This design was run with a modified .lib file in place of the original IHP SG13G2 PDK's. Gate delays, capacitances and power were changed (see the excerpt below), so these are not the results of the original IHP SG13G2. The PDK's .lef, .gds and wire RC files are unchanged.

<file path="src/rtl/br_order_buf.sv">
// In-order branch order buffer: records branches at dispatch, captures resolution,
// retires oldest-first into a registered BTB update stream. Optional BOB_MISPRED_EN adds mispredict detection.
module br_order_buf #(
    parameter int DEPTH = 16,
    parameter int TAG_W = 4
) (
    input  logic             clock,
    input  logic             reset_n,
    input  logic             flush_i,
    input  logic             alloc_vld_i,
    input  logic [63:0]      alloc_pc_i,
    input  logic [1:0]       alloc_typ_i,
    input  logic             alloc_pdir_i,
    input  logic [63:0]      alloc_ptar_i,
    output logic             alloc_rdy_o,
    output logic [TAG_W-1:0] alloc_tag_o,
    input  logic             res_vld_i,
    input  logic [TAG_W-1:0] res_tag_i,
    input  logic             res_dir_i,
    input  logic [63:0]      res_tar_i,
    input  logic             rt_en_i,
    output logic [TAG_W:0]   count_o,
    output logic             brcond_vld_rt_o,
    output logic             brindir_vld_rt_o,
    output logic             brdir_rt_o,
    output logic [63:0]      brtar_rt_o,
    output logic [63:0]      brpc_rt_o,
    output logic             mispred_rt_o
);

    localparam logic [1:0] TYP_COND  = 2'b00;
    localparam logic [1:0] TYP_INDIR = 2'b10;

    logic [TAG_W:0]   head_q, head_d, tail_q, tail_d, count;
    logic [DEPTH-1:0] vld_q, vld_d, rsv_q, rsv_d;
    logic [TAG_W-1:0] hidx, tidx;
    logic             do_alloc, do_res, do_ret;

    logic [63:0] pc_q  [DEPTH];
    logic [1:0]  typ_q [DEPTH];
    logic        dir_q [DEPTH];
    logic [63:0] tar_q [DEPTH];

    logic        ret_mis;

    assign count       = tail_q - head_q;
    assign count_o     = count;
    assign alloc_rdy_o = (count < (TAG_W+1)'(DEPTH));
    assign alloc_tag_o = tail_q[TAG_W-1:0];
    assign hidx        = head_q[TAG_W-1:0];
    assign tidx        = tail_q[TAG_W-1:0];

    // All decisions use registered state, so same-cycle alloc/resolve never enable a retire.
    assign do_alloc = alloc_vld_i && alloc_rdy_o && !flush_i;
    assign do_res   = res_vld_i && vld_q[res_tag_i] && !rsv_q[res_tag_i] && !flush_i;
    assign do_ret   = rt_en_i && vld_q[hidx] && rsv_q[hidx] && !flush_i;

    always_comb begin
        vld_d  = vld_q;
        rsv_d  = rsv_q;
        head_d = head_q;
        tail_d = tail_q;
        if (flush_i) begin
            vld_d  = '0;
            rsv_d  = '0;
            head_d = '0;
            tail_d = '0;
        end else begin
            if (do_ret) begin
                vld_d[hidx] = 1'b0;
                rsv_d[hidx] = 1'b0;
                head_d      = head_q + (TAG_W+1)'(1);
            end
            if (do_res) begin
                rsv_d[res_tag_i] = 1'b1;
            end
            if (do_alloc) begin
                vld_d[tidx] = 1'b1;
                rsv_d[tidx] = 1'b0;
                tail_d      = tail_q + (TAG_W+1)'(1);
            end
        end
    end

    always_ff @(posedge clock or negedge reset_n) begin
        if (!reset_n) begin
            head_q <= '0;
            tail_q <= '0;
            vld_q  <= '0;
            rsv_q  <= '0;
        end else begin
            head_q <= head_d;
            tail_q <= tail_d;
            vld_q  <= vld_d;
            rsv_q  <= rsv_d;
        end
    end

    // Payload needs no reset: it is only read behind a valid+resolved entry.
    always_ff @(posedge clock) begin
        if (do_alloc) begin
            pc_q[tidx]  <= alloc_pc_i;
            typ_q[tidx] <= alloc_typ_i;
        end
        if (do_res) begin
            dir_q[res_tag_i] <= res_dir_i;
            tar_q[res_tag_i] <= res_tar_i;
        end
    end

`ifdef BOB_MISPRED_EN
    logic        pdir_q [DEPTH];
    logic [63:0] ptar_q [DEPTH];

    always_ff @(posedge clock) begin
        if (do_alloc) begin
            pdir_q[tidx] <= alloc_pdir_i;
            ptar_q[tidx] <= alloc_ptar_i;
        end
    end

    assign ret_mis = (dir_q[hidx] != pdir_q[hidx]) ||
                     (dir_q[hidx] && (tar_q[hidx] != ptar_q[hidx]));
`else
    logic unused_pred;
    assign unused_pred = ^{alloc_pdir_i, alloc_ptar_i};
    assign ret_mis     = 1'b0;
`endif

    always_ff @(posedge clock or negedge reset_n) begin
        if (!reset_n) begin
            brcond_vld_rt_o  <= 1'b0;
            brindir_vld_rt_o <= 1'b0;
            brdir_rt_o       <= 1'b0;
            brtar_rt_o       <= '0;
            brpc_rt_o        <= '0;
            mispred_rt_o     <= 1'b0;
        end else if (do_ret) begin
            brcond_vld_rt_o  <= (typ_q[hidx] == TYP_COND);
            brindir_vld_rt_o <= (typ_q[hidx] == TYP_INDIR);
            brdir_rt_o       <= (typ_q[hidx] == TYP_INDIR) ? 1'b1 : dir_q[hidx];
            brtar_rt_o       <= tar_q[hidx];
            brpc_rt_o        <= pc_q[hidx];
            mispred_rt_o     <= ret_mis;
        end else begin
            brcond_vld_rt_o  <= 1'b0;
            brindir_vld_rt_o <= 1'b0;
            mispred_rt_o     <= 1'b0;
        end
    end

endmodule

</file>
<file path="config.mk">
export PLATFORM = ihp-sg13g2
export DESIGN_NAME = br_order_buf
export DESIGN_NICKNAME = d
export VERILOG_FILES = /design/src/rtl/br_order_buf.sv
export SDC_FILE = /design/constraint.sdc
export NUM_CORES = 2
export LEC_CHECK = 0
export ABC_AREA = 1
export ABC_CLOCK_PERIOD_IN_PS = 1600
export BUFFER_PORTS_ARGS = -buffer_cell sg13g2_buf_2
export CAP_MARGIN = 20
export CORE_MARGIN = 20
export CORE_UTILIZATION = 45
export CTS_BUF_LIST = sg13g2_buf_8
export DETAILED_ROUTE_END_ITERATION = 16
export HOLD_SLACK_MARGIN = 0.12
export LIB_FILES = /design/modified/sg13g2_stdcell_typ_1p20V_25C.lib
export PLACE_DENSITY = 0.76
export SETUP_SLACK_MARGIN = 0.2
export SYNTH_ARGS = -nofsm -noshare
export SYNTH_HDL_FRONTEND = slang
export SYNTH_SLANG_ARGS = --single-unit
</file>
<file path="constraint.sdc">
create_clock -name clock -period 1.6 [get_ports clock]
set_input_delay 0.4 -clock clock [delete_from_list [all_inputs] [get_ports clock]]
set_output_delay 0.4 -clock clock [all_outputs]
set_load 0.05 [all_outputs]
</file>
<file path="ihp-sg13g2_excerpts/config.mk">
# Excerpt of ihp-sg13g2/config.mk
# A value set with ?= is a default, which the design's own settings replace.
export DONT_USE_CELLS += \
sg13g2_lgcp_1 \
sg13g2_sighold \
sg13g2_slgcp_1 \
sg13g2_dfrbp_2
export IO_PLACER_V ?= Metal2
export IO_PLACER_H ?= Metal3
export CORE_MARGIN ?= 17.5
export PLACE_DENSITY ?= 0.65
export MIN_ROUTING_LAYER    ?= Metal2
export MAX_ROUTING_LAYER    ?= Metal5
</file>
<file path="ihp-sg13g2_excerpts/tech.lef">
# Excerpt of ihp-sg13g2/lef/sg13g2_tech.lef
LAYER Metal1
  TYPE ROUTING ;
  DIRECTION HORIZONTAL ;
  PITCH 0.42 ;
  WIDTH 0.16 ;
END Metal1
LAYER Metal2
  TYPE ROUTING ;
  DIRECTION VERTICAL ;
  PITCH 0.48 ;
  WIDTH 0.20 ;
END Metal2
LAYER Metal3
  TYPE ROUTING ;
  DIRECTION HORIZONTAL ;
  PITCH 0.42 ;
  WIDTH 0.20 ;
END Metal3
LAYER Metal4
  TYPE ROUTING ;
  DIRECTION VERTICAL ;
  PITCH 0.48 ;
  WIDTH 0.20 ;
END Metal4
LAYER Metal5
  TYPE ROUTING ;
  DIRECTION HORIZONTAL ;
  PITCH 0.42 ;
  WIDTH 0.20 ;
END Metal5
# Excerpt of ihp-sg13g2/lef/sg13g2_stdcell.lef
SITE CoreSite
  CLASS CORE ;
  SIZE 0.48 BY 3.78 ;
END CoreSite
</file>
<file path="ihp-sg13g2_excerpts/setRC.tcl">
# Excerpt of ihp-sg13g2/setRC.tcl
# Resistance in kohm and capacitance in pF, per um of wire. Final timing uses extracted values instead.
set_layer_rc -layer Metal2 -resistance 2.53519E-03 -capacitance 1.69121E-04
set_layer_rc -layer Metal3 -resistance 1.54329E-03 -capacitance 1.82832E-04
set_layer_rc -layer Metal4 -resistance 6.31424E-04 -capacitance 1.66454E-04
set_layer_rc -layer Metal5 -resistance 6.84051E-04 -capacitance 8.57431E-05
set_wire_rc -signal -resistance 2.07259E-03 -capacitance 1.73072E-04
set_wire_rc -clock -resistance 2.48603E-03 -capacitance 1.44812E-04
</file>
<file path="ihp-sg13g2_excerpts/modified/cells.lib">
/* modified .lib: these are not the original PDK's values */
/* An excerpt, not the whole library; the values are the modified ones that the flow read. Cells:
   for some kinds of gate, the type with the most total area after synthesis. It also covers part of
   the worst setup path after synthesis. Some of that path's arcs have their delay table, with only
   the index points near the path's slews and loads. Further tables are examples, with their first
   few index points only. Other cells, attributes and tables are omitted. */
/* /design/modified/sg13g2_stdcell_typ_1p20V_25C.lib (modified) */
library (sg13g2_stdcell_typ_1p20V_25C) {
  delay_model : table_lookup;
  capacitive_load_unit (1,pf);
  leakage_power_unit : "1pW";
  time_unit : "1ns";
  voltage_unit : "1V";
  nom_voltage : 1.2;
  power_lut_template (POWER_7x7ds1) {
    variable_1 : input_transition_time;
    variable_2 : total_output_net_capacitance;
  }
  lu_table_template (TIMING_DELAY_7x7ds1) {
    variable_1 : input_net_transition;
    variable_2 : total_output_net_capacitance;
  }
  power_lut_template (passive_POWER_7x1ds1) {
    variable_1 : input_transition_time;
  }
  cell (sg13g2_a21oi_1) {
    area : 9.072;
    cell_leakage_power : 176.295;
    pin (Y) {
      direction : "output";
      function : "!((A1*A2)+B1)";
      timing () {
        related_pin : "A1";
        timing_sense : negative_unate;
        timing_type : combinational;
        cell_rise (TIMING_DELAY_7x7ds1) {
          index_1 ("0.0186, 0.0966, 0.174");
          index_2 ("0.001, 0.0234, 0.039");
          values ( \
            "0.0314298, 0.119731, 0.180053", \
            "0.048674, 0.141479, 0.202085", \
            "0.0581135, 0.159763, 0.22114" \
          );
        }
      }
      internal_power () {
        related_pin : "B1";
        rise_power (POWER_7x7ds1) {
          index_1 ("0.0186, 0.0966, 0.174");
          index_2 ("0.001, 0.0234, 0.039");
          values ( \
            "0.00123468, 0.00148102, 0.0014583", \
            "0.00120195, 0.00134401, 0.00137045", \
            "0.00128673, 0.00130186, 0.00133462" \
          );
        }
      }
    }
    pin (A1) {
      direction : "input";
      capacitance : 0.00310434;
    }
    pin (A2) {
      direction : "input";
      capacitance : 0.00314097;
    }
    pin (B1) {
      direction : "input";
      capacitance : 0.00296464;
    }
  }
  cell (sg13g2_and2_1) {
    area : 9.072;
    cell_leakage_power : 195.406;
    pin (X) {
      direction : "output";
      function : "(A*B)";
      timing () {
        related_pin : "B";
        timing_sense : positive_unate;
        timing_type : combinational;
        cell_rise (TIMING_DELAY_7x7ds1) {
          index_1 ("0.0186, 0.0966");
          index_2 ("0.001, 0.0234");
          values ( \
            "0.0609434, 0.120148", \
            "0.0875325, 0.147416" \
          );
        }
      }
    }
    pin (A) {
      direction : "input";
      capacitance : 0.00246628;
    }
    pin (B) {
      direction : "input";
      capacitance : 0.00246004;
    }
  }
  cell (sg13g2_buf_2) {
    area : 9.072;
    pin (X) {
      direction : "output";
      function : "A";
      timing () {
        related_pin : "A";
        timing_sense : positive_unate;
        timing_type : combinational;
        cell_rise (TIMING_DELAY_7x7ds1) {
          index_1 ("0.0186, 0.0966");
          index_2 ("0.001, 0.0468");
          values ( \
            "0.056629, 0.127464", \
            "0.0944435, 0.16637" \
          );
        }
      }
    }
    pin (A) {
      direction : "input";
      capacitance : 0.00261926;
    }
  }
  cell (sg13g2_buf_8) {
    area : 23.5872;
    cell_leakage_power : 491.81;
    pin (X) {
      direction : "output";
      function : "A";
    }
    pin (A) {
      direction : "input";
      capacitance : 0.00856578;
    }
  }
  cell (sg13g2_dfrbpq_1) {
    area : 48.9888;
    cell_leakage_power : 607.514;
    pin (Q) {
      direction : "output";
      function : "IQ";
      timing () {
        related_pin : "CLK";
        timing_sense : non_unate;
        timing_type : rising_edge;
        cell_rise (TIMING_DELAY_7x7ds1) {
          index_1 ("0.0186, 0.0966, 0.174");
          index_2 ("0.001, 0.0234, 0.039");
          values ( \
            "0.178196, 0.252574, 0.301954", \
            "0.221027, 0.29606, 0.345573", \
            "0.250289, 0.325185, 0.374685" \
          );
        }
      }
    }
    pin (CLK) {
      direction : "input";
      capacitance : 0.00312974;
      internal_power () {
        rise_power (passive_POWER_7x1ds1) {
          index_1 ("0.0186, 0.0966");
          values ( \
            "0.00905838, 0.00874161" \
          );
        }
      }
    }
    pin (D) {
      direction : "input";
      capacitance : 0.00160417;
    }
    pin (RESET_B) {
      direction : "input";
      capacitance : 0.00574793;
    }
    ff (IQ,IQN) {
      clear : "RESET_B'";
      clocked_on : "CLK";
      next_state : "D";
    }
  }
  cell (sg13g2_inv_1) {
    area : 5.4432;
    cell_leakage_power : 67.4134;
    pin (Y) {
      direction : "output";
      function : "!(A)";
      timing () {
        related_pin : "A";
        timing_sense : negative_unate;
        timing_type : combinational;
        cell_rise (TIMING_DELAY_7x7ds1) {
          index_1 ("0.0186, 0.0966, 0.174");
          index_2 ("0.001, 0.0234");
          values ( \
            "0.0191252, 0.0789541", \
            "0.0370451, 0.118462", \
            "0.0459971, 0.149758" \
          );
        }
      }
    }
    pin (A) {
      direction : "input";
      capacitance : 0.00392841;
    }
  }
  cell (sg13g2_nand2_1) {
    area : 7.2576;
    cell_leakage_power : 118.619;
    pin (Y) {
      direction : "output";
      function : "!(A*B)";
    }
    pin (A) {
      direction : "input";
      capacitance : 0.00360741;
    }
    pin (B) {
      direction : "input";
      capacitance : 0.00372265;
    }
  }
  cell (sg13g2_nand3_1) {
    area : 9.072;
    pin (Y) {
      direction : "output";
      function : "!(A*B*C)";
      timing () {
        related_pin : "B";
        timing_sense : negative_unate;
        timing_type : combinational;
        cell_fall (TIMING_DELAY_7x7ds1) {
          index_1 ("0.0186, 0.0966");
          index_2 ("0.001, 0.0234");
          values ( \
            "0.0501159, 0.177324", \
            "0.0745428, 0.209681" \
          );
        }
      }
    }
    pin (A) {
      direction : "input";
      capacitance : 0.00359971;
    }
    pin (B) {
      direction : "input";
      capacitance : 0.00376186;
    }
    pin (C) {
      direction : "input";
      capacitance : 0.00372396;
    }
  }
  cell (sg13g2_nor2_1) {
    area : 7.2576;
    cell_leakage_power : 111.117;
    pin (Y) {
      direction : "output";
      function : "!(A+B)";
      timing () {
        related_pin : "B";
        timing_sense : negative_unate;
        timing_type : combinational;
        cell_rise (TIMING_DELAY_7x7ds1) {
          index_1 ("0.0966, 0.174, 0.3294");
          index_2 ("0.001, 0.0234");
          values ( \
            "0.0629838, 0.219443", \
            "0.0763281, 0.255365", \
            "0.0945395, 0.318455" \
          );
        }
      }
      internal_power () {
        related_pin : "B";
        rise_power (POWER_7x7ds1) {
          index_1 ("0.0186, 0.0966");
          index_2 ("0.001, 0.0234");
          values ( \
            "0.00188939, 0.00224278", \
            "0.00181883, 0.00202853" \
          );
        }
      }
    }
    pin (A) {
      direction : "input";
      capacitance : 0.00288865;
    }
    pin (B) {
      direction : "input";
      capacitance : 0.00277311;
    }
  }
  cell (sg13g2_o21ai_1) {
    area : 9.072;
    cell_leakage_power : 108.91;
    pin (Y) {
      direction : "output";
      function : "!((A1+A2)*B1)";
      timing () {
        related_pin : "A1";
        timing_sense : negative_unate;
        timing_type : combinational;
        cell_rise (TIMING_DELAY_7x7ds1) {
          index_1 ("0.0186, 0.0966");
          index_2 ("0.001, 0.0234, 0.039");
          values ( \
            "0.062831, 0.210209, 0.311125", \
            "0.0896274, 0.24067, 0.341852" \
          );
        }
      }
    }
    pin (A1) {
      direction : "input";
      capacitance : 0.00380985;
    }
    pin (A2) {
      direction : "input";
      capacitance : 0.00377488;
    }
    pin (B1) {
      direction : "input";
      capacitance : 0.00362688;
    }
  }
  cell (sg13g2_or2_1) {
    area : 9.072;
    cell_leakage_power : 144.768;
    pin (X) {
      direction : "output";
      function : "(A+B)";
      timing () {
        related_pin : "A";
        timing_sense : positive_unate;
        timing_type : combinational;
        cell_rise (TIMING_DELAY_7x7ds1) {
          index_1 ("0.0186, 0.0966, 0.174");
          index_2 ("0.001, 0.0234, 0.039");
          values ( \
            "0.047348, 0.102766, 0.13925", \
            "0.0785655, 0.134424, 0.170952", \
            "0.0986975, 0.155286, 0.19178" \
          );
        }
      }
    }
    pin (A) {
      direction : "input";
      capacitance : 0.00293781;
    }
    pin (B) {
      direction : "input";
      capacitance : 0.00273357;
    }
  }
  cell (sg13g2_tiehi) {
    area : 7.2576;
    cell_leakage_power : 53.4208;
    pin (L_HI) {
      direction : "output";
      function : "1";
    }
  }
  cell (sg13g2_xnor2_1) {
    area : 14.5152;
    cell_leakage_power : 181.133;
    pin (Y) {
      direction : "output";
      function : "!(A^B)";
      timing () {
        related_pin : "A";
        timing_sense : non_unate;
        timing_type : combinational;
        cell_rise (TIMING_DELAY_7x7ds1) {
          index_1 ("0.0186, 0.0966, 0.174");
          index_2 ("0.001, 0.0234");
          values ( \
            "0.0565719, 0.193872", \
            "0.0852153, 0.227326", \
            "0.103009, 0.256222" \
          );
        }
      }
    }
    pin (A) {
      direction : "input";
      capacitance : 0.0069148;
    }
    pin (B) {
      direction : "input";
      capacitance : 0.00625862;
    }
  }
}
</file>
# results with the modified .lib
# Word level (Yosys, flattened, before mapping)
# Memories as Yosys holds them, arrays and structs flattened. A register that Yosys moved wholly into a read port is not among the register bits.
# Index checks and enable logic that the tools add are counted.
# W data, S select, Z words.
# classes
addsub	3
mul	0
div_mod_pow	0
magnitude_cmp	7
eq_ne	1
shifts	0
mux	35
bitwise	7
n_reduce_logical	18
# op_table
op	count
$mux W16	10
$and A16 B16 Y16	3
$not A16 Y16	2
$or A16 B16 Y16	2
$mux W5	4
$bmux W1 S4	4
$lt A4 B5 Y1 const B	3
$mux W1	14
$demux W1 S4	3
$ge A4 B1 Y1 const B	3
$logic_and A1 B1 Y1	11
$add A5 B1 Y5 const B	2
$lt A5 B5 Y1 const B	1
$sub A5 B5 Y5	1
$logic_not A1 Y1	4
$reduce_bool A2 Y1	2
$eq A2 B2 Y1 const B	1
$logic_not A2 Y1	1
# totals
register_bits	45
latch_bits	0
mem_bits_rw	2096
rom_bits	0
inputBits	206
out_inout_bits	142
wordCells	82
memories	4
# memory_table
memory	depth	width	rd	rd_clocked_by_memory_dff	write_ports	line_no	source
pc_q	16	64	1	1	1	39	logic [63:0] pc_q [DEPTH];
tar_q	16	64	1	1	1	42	logic [63:0] tar_q [DEPTH];
typ_q	16	2	1	0	1	40	logic [1:0] typ_q [DEPTH];
dir_q	16	1	1	0	1	41	logic dir_q [DEPTH];

# Longest topological paths before layout
# logic_depth
ltp_word	14
depth_mapped	18
mapped_depth_nobuf	13

# Least setup slack after synthesis
# Ideal clock, no wire load.
# synth_path
path_type	in2reg
startpoint	input res_tag_i[1]
endpoint	memory tar_q[0][23]
setup_ns	0.140
t_arrival_ns	1.409
t_required_ns	1.460
path_slack_ns	0.051
stages	14
path_buffers	5
path_cell_list	inv_1 -> nor2_1 -> buf_4 -> a22oi_1 -> nand2_1 -> a21oi_1 -> and2_1 -> buf_2 -> nand3_1 -> nor2_1 -> buf_2 -> buf_8 -> buf_4 -> a21oi_1
# synth_via
elab_chain_len	7
word_cells_on_any_way	10
classes_between	mux (6); reduce/logical (4)
# synth_lines
item	line_no	source
from (decl)	18	input logic [TAG_W-1:0] res_tag_i,
$bmux W1 S4	55	assign do_res = res_vld_i && vld_q[res_tag_i] && !rsv_q[res_tag_i] && !flush_i;
$mux W1 (implied by the code)	55	
$logic_and A1 B1 Y1 or $logic_not A1 Y1 (tied branches)	55	
$logic_and A1 B1 Y1 (2 in a row)	55	
$mux W1	105	if (do_res) begin
$mux W1 (implied by the code)	107	tar_q[res_tag_i] <= res_tar_i;
to (decl)	42	
# Several ways; a longest one is shown, not always the timed one. The select of a mux whose other input is x is not followed.

# Final worst setup path
# layout_path
startpoint	register head_q[1]
endpoint	output count_o[3]
# layout_via
elab_chain_len	1
# layout_lines
item	line_no	source
from (decl)	34	logic [TAG_W:0] head_q, head_d, tail_q, tail_d, count;
from (signal assigned)	87	head_q <= '0;
from (signal assigned)	92	head_q <= head_d;
$sub A5 B5 Y5	46	assign count = tail_q - head_q;
to (decl)	22	output logic [TAG_W:0] count_o,
# No other way between the ends.

# Use of the excerpt's cells after synthesis
# synth_cell_usage
cell_type	count	area_um2
dfrbpq_1	2269	111155.6
a21oi_1	3231	29311.6
nor2_1	1299	9427.6
buf_8	156	3679.6
nand2_1	344	2496.6
o21ai_1	268	2431.3
buf_2	167	1515.0
inv_1	226	1230.2
nand3_1	14	127.0
xnor2_1	4	58.1
and2_1	2	18.1
or2_1	1	9.1
tiehi	1	7.3
types not in the excerpt (18)	2027	23250.4
total	10009	184717.4

# Cell delays on the worst setup path before layout
# Ideal clock, no wire load.
# synth_launch
path_type	in2reg
input_arrival_ns	0.4000
# synth_path_arcs
cell_type	arc	edge_in_out	input_slew_ns	fanout	output_load_pF	arc_delay_ns
inv_1	A to Y	fall to rise	0.0000	2	0.0057	0.0263
nor2_1	B to Y	rise to fall	0.0256	1	0.0036	0.0324
buf_4	A to X	fall to fall	0.0218	9	0.0279	0.0834
a22oi_1	B2 to Y	fall to rise	0.0364	1	0.0039	0.0485
nand2_1	B to Y	rise to fall	0.0508	1	0.0031	0.0513
a21oi_1	A1 to Y	fall to rise	0.0341	1	0.0025	0.0409
and2_1	B to X	rise to rise	0.0362	1	0.0027	0.0714
buf_2	A to X	rise to rise	0.0224	4	0.0156	0.0810
nand3_1	B to Y	rise to fall	0.0438	4	0.0108	0.1149
nor2_1	B to Y	fall to rise	0.1092	1	0.0027	0.0770
buf_2	A to X	rise to rise	0.0630	7	0.0319	0.1263
buf_8	A to X	rise to rise	0.0766	8	0.0543	0.1061
buf_4	A to X	rise to rise	0.0428	10	0.0319	0.1102
a21oi_1	A2 to Y	rise to fall	0.0497	1	0.0016	0.0388
# synth_capture
t_arrival_ns	1.4086
t_required_ns	1.4599
path_slack_ns	0.0513

# results with the modified .lib
==> flow_metrics.py <==
metrics = {
    "cells_and_area": {
        "layout.cells.most_common": "dfrbpq_1",
        "final_cell_mix": "2264 x dfrbpq_1, 2255 x a21oi_1, 2096 x tiehi",
        "nets": 14300,
        "drive_gt1_share_pct": 23.9,
        "fin_cells": 14200,
        "syn_to_final_growth_pct": 32.4,
        "antenna_cells": 0,
    },
    "timing": {
        "clock_skew_ps": 24.8,
        "slew_headroom_pct": 83.2,
        "whs_ps": 261,
        "tightest_slew_ps": 421,
        "rsz0062_at_grt": "yes",
        "fmax_mhz": 497,
        "report.final.slew_viol_count": 0,
        "drv_fanout": 1,
        "setup_violations": 1236,
        "setup_ws_ps": -411,
        "timing.final.crit_share_pct": 126,
        "hold_viol": 0,
        "fin_crit_ps": 2010,
    },
    "synthesis": {
        "yosysWarningCount": 1,
        "synth_area_um2": 185000,
        "synth_area_leader_cell": "dfrbpq_1",
        "ys_seq_area_share_pct": 60.2,
        "synth_top_area_share_pct": 60.2,
        "synth.distinct_cells": 31,
        "avgSynthCellArea_um2": 18.5,
        "synth_area_leaders": "dfrbpq_1 60%, a21oi_1 16%, a22oi_1 6.4%, nor2_1 5.1%, buf_8 2.0%",
        "ys_ff_latch": 2269,
        "syn_inst": 10000,
    },
    "worst_setup_path": {
        "crit_required_ps": 1200,
        "worstPathCellList": "buf_8 -> nand2_2 -> a21oi_2 -> nand2_2 -> nand3_1 -> buf_1 -> buf_1 -> buf_1 -> nor2b_2 -> buf_8 -> buf_16",
        "slowest_delay_ps": 220,
        "worstPathArrival_ps": 1610,
        "worstPathMaxFanout": 3,
        "worst_path_most_repeated_cell": "buf_1",
        "r2r_slack_ps": -240,
        "end_kind": "output port",
        "slowest_stage": "dfrbpq_2",
        "worstSetupStartpointType": "register",
        "critPathKind": "register to output port",
    },
    "route": {
        "dr_wl_metal4_mm": 23.2,
        "drt-total-wl_mm": 449,
        "ant_nets": 0,
        "vias_per_cell": 6.21,
        "drt_iter0_drc": 5659,
        "route.metal3.wl_mm": 194,
        "wl_metal2_mm": 231,
        "drc": 0,
        "top_layer": "Metal5",
        "num_vias": 88000,
        "dr.pass1.iters": 5,
        "wl_per_cell_um": 31.6,
    },
    "grt": {
        "track_usage_pct": 12.0,
        "grt-ovfl-total": 0,
        "grt_pass1_wl_mm": 670,
        "antenna_found_initial": 7,
        "grt_max_degree": 17,
        "first_global_vias": 88700,
    },
    "floorplan": {
        "die_w_um": 681,
        "nWellTaps": 0,
        "die_area_um2": 463000,
        "io_pins": 348,
        "initial_utilization_pct": 45.4,
        "num_rows": 168,
        "core_area_um2": 407000,
        "fp.dieH_um": 681,
    },
    "clock_tree": {
        "clk_latency_ps": 550,
        "h-tree-depth": 6,
        "cts_tree": "built",
        "clkTransAtPathRegs_ps": 30,
        "cts_sinks": 2269,
        "cts_max_path_buffers": 4,
        "cts_root_buf": "buf_8",
        "cts_buffers": 366,
    },
    "power_and_ir_drop": {
        "power.internal_mw": 81.8,
        "p_switching_mw": 24.0,
        "netSwitchingFraction_pct": 22.7,
        "power_frac_clock_pct": 24.8,
        "vdd_drop_max_mv": 10.1,
        "power.leakage_nw": 11700,
        "p_comb_share_pct": 8.7,
        "finalPower_mw": 106,
        "p_per_area_nw_per_um2": 433,
        "power_frac_seq_pct": 66.5,
    },
    "placement": {
        "dp_slack_ps": -672,
        "place_congestion": 0.484,
        "dp_hpwl_mm": 336,
        "portBuffers": 281,
        "place_inst": 13500,
    },
    "outcome": {
        "violations": "fanout limit, setup timing",
        "status": "finished with violations",
    },
    "job": {
        "maxCapViolations": 0,
    },
    "min_path": {
        "hold_class": "primary input to register",
    },
}
timing repair:
| action | in CTS | in global routing |
|---|---|---|
| hold buffers | 127 | 1 |
| hold endpoints to repair | 645 | 1 |
| setup endpoints to repair | 2295 | 2407 |
| pin swaps | 15 | 12 |
| resized for setup | 518 | 123 |
| setup buffers | 98 | 15 |
power by group through the flow:
stage / logic (mW) / registers (mW) / clock network [mW]
finish: 9.21 / 70.4 / 26.2
global route: 10.2 / 70.7 / 28.2
CTS: 8.89 / 70.4 / 26.1
detailed placement: 8.14 / 71.0 / 0
global placement: 7.78 / 70.8 / 0
floorplan: 5.18 / 70.3 / 0
per-stage QoR:
step / utilization, % / instance area [um^2] / TNS [ps]
5_1_grt: 60.1 / 245000 / -300630
6_report: 60.1 / 245000 / -149090
3_5_place_dp: 55.3 / 225000 / -643500
4_1_cts: 59.9 / 243000 / -64830
2_1_floorplan: - / 208000 / 0
3_3_place_gp: 55.3 / 225000 / -591770
cells in the mapped netlist:
| cell type | n |
|---|---|
| buf_8 | 156 |
| and2_1 | 2 |
| xor2_1 | 1 |
| nor2b_2 | 3 |
| a22oi_1 | 1087 |
| nand2_1 | 344 |
| inv_1 | 226 |
| nor3_1 | 5 |
| a21oi_2 | 23 |
| tiehi | 1 |
| dfrbpq_1 | 2269 |
| a21oi_1 | 3231 |
| buf_16 | 57 |
| o21ai_1 | 268 |
| nand2b_1 | 2 |
| nor2b_1 | 3 |
| and3_1 | 1 |
| nand3_1 | 14 |
| nor2_2 | 5 |
| buf_4 | 229 |
| or2_1 | 1 |
| tielo | 1 |
| buf_2 | 167 |
| inv_4 | 12 |
| xnor2_1 | 4 |
| buf_1 | 449 |
| nand2_2 | 5 |
| inv_2 | 4 |
| nand4_1 | 11 |
| nor4_1 | 129 |
| nor2_1 | 1299 |
per-layer routing:
metal,GRT usage [%],up-vias
Metal2,29.5,41200
Metal4,0.606,37
Metal5,0,-
Metal1,-,43700
Metal3,19.1,2987
registers in the layout, summed over array words and instances (netlist names):
| register | count |
|---|---|
| tar_q | 1024 |
| brindir_vld_rt_o | 1 |
| tail_q | 5 |
| vld_q | 16 |
| typ_q | 32 |
| head_q | 5 |
| brdir_rt_o | 1 |
| dir_q | 16 |
| brtar_rt_o | 64 |
| rsv_q | 16 |
| brcond_vld_rt_o | 1 |
| brpc_rt_o | 64 |
| pc_q | 1024 |
logic make-up (layout without fill, tap and decap cells):
| family | Yosys count | in the layout | synth area share [%] |
|---|---|---|---|
| other cells | 2 | 2097 | 0.00786 |
| buf+inv | 1300 | 3370 | 8.53 |
| simple gates | 1824 | 1824 | 7.50 |
| compound gates | 4609 | 4609 | 23.7 |
| flops | 2269 | 2269 | 60.2 |
| xor+xnor | 5 | 5 | 0.0393 |
final timing paths:
path | cells past startpoint | to | startpoint
min in group asynchronous | 3 | brpc_rt_o[48] | reset_n
hold / removal | 4 | tar_q[1][57] | res_tar_i[57]
setup reg to reg | 16 | brpc_rt_o[43] | head_q[0]
max in group asynchronous | 5 | vld_q[9] | reset_n
hold reg to reg | 2 | pc_q[8][22] | pc_q[8][22]
setup / recovery | 11 | count_o[3] | head_q[1]
final cells by class:
class | count | area, um^2
sequential | 2269 | 111000
clock inverter | 5 | 32.7
fill | 19700 | 162000
tie | 2097 | 15200
inverter | 242 | 1500
timing repair buffer | 2721 | 42800
clock buffer | 402 | 9480
multi-input combinational | 6438 | 64400
worst max-delay path: cells and delay by family, from the launching register on:
kind / cells / cell delay [ps]
and+or+nand+nor: 4 / 290
buffers and inverters: 6 / 470
AOI/OAI and AO/OA: 1 / 60
DFF: 1 / 220
(Power assumes the default switching activity.)
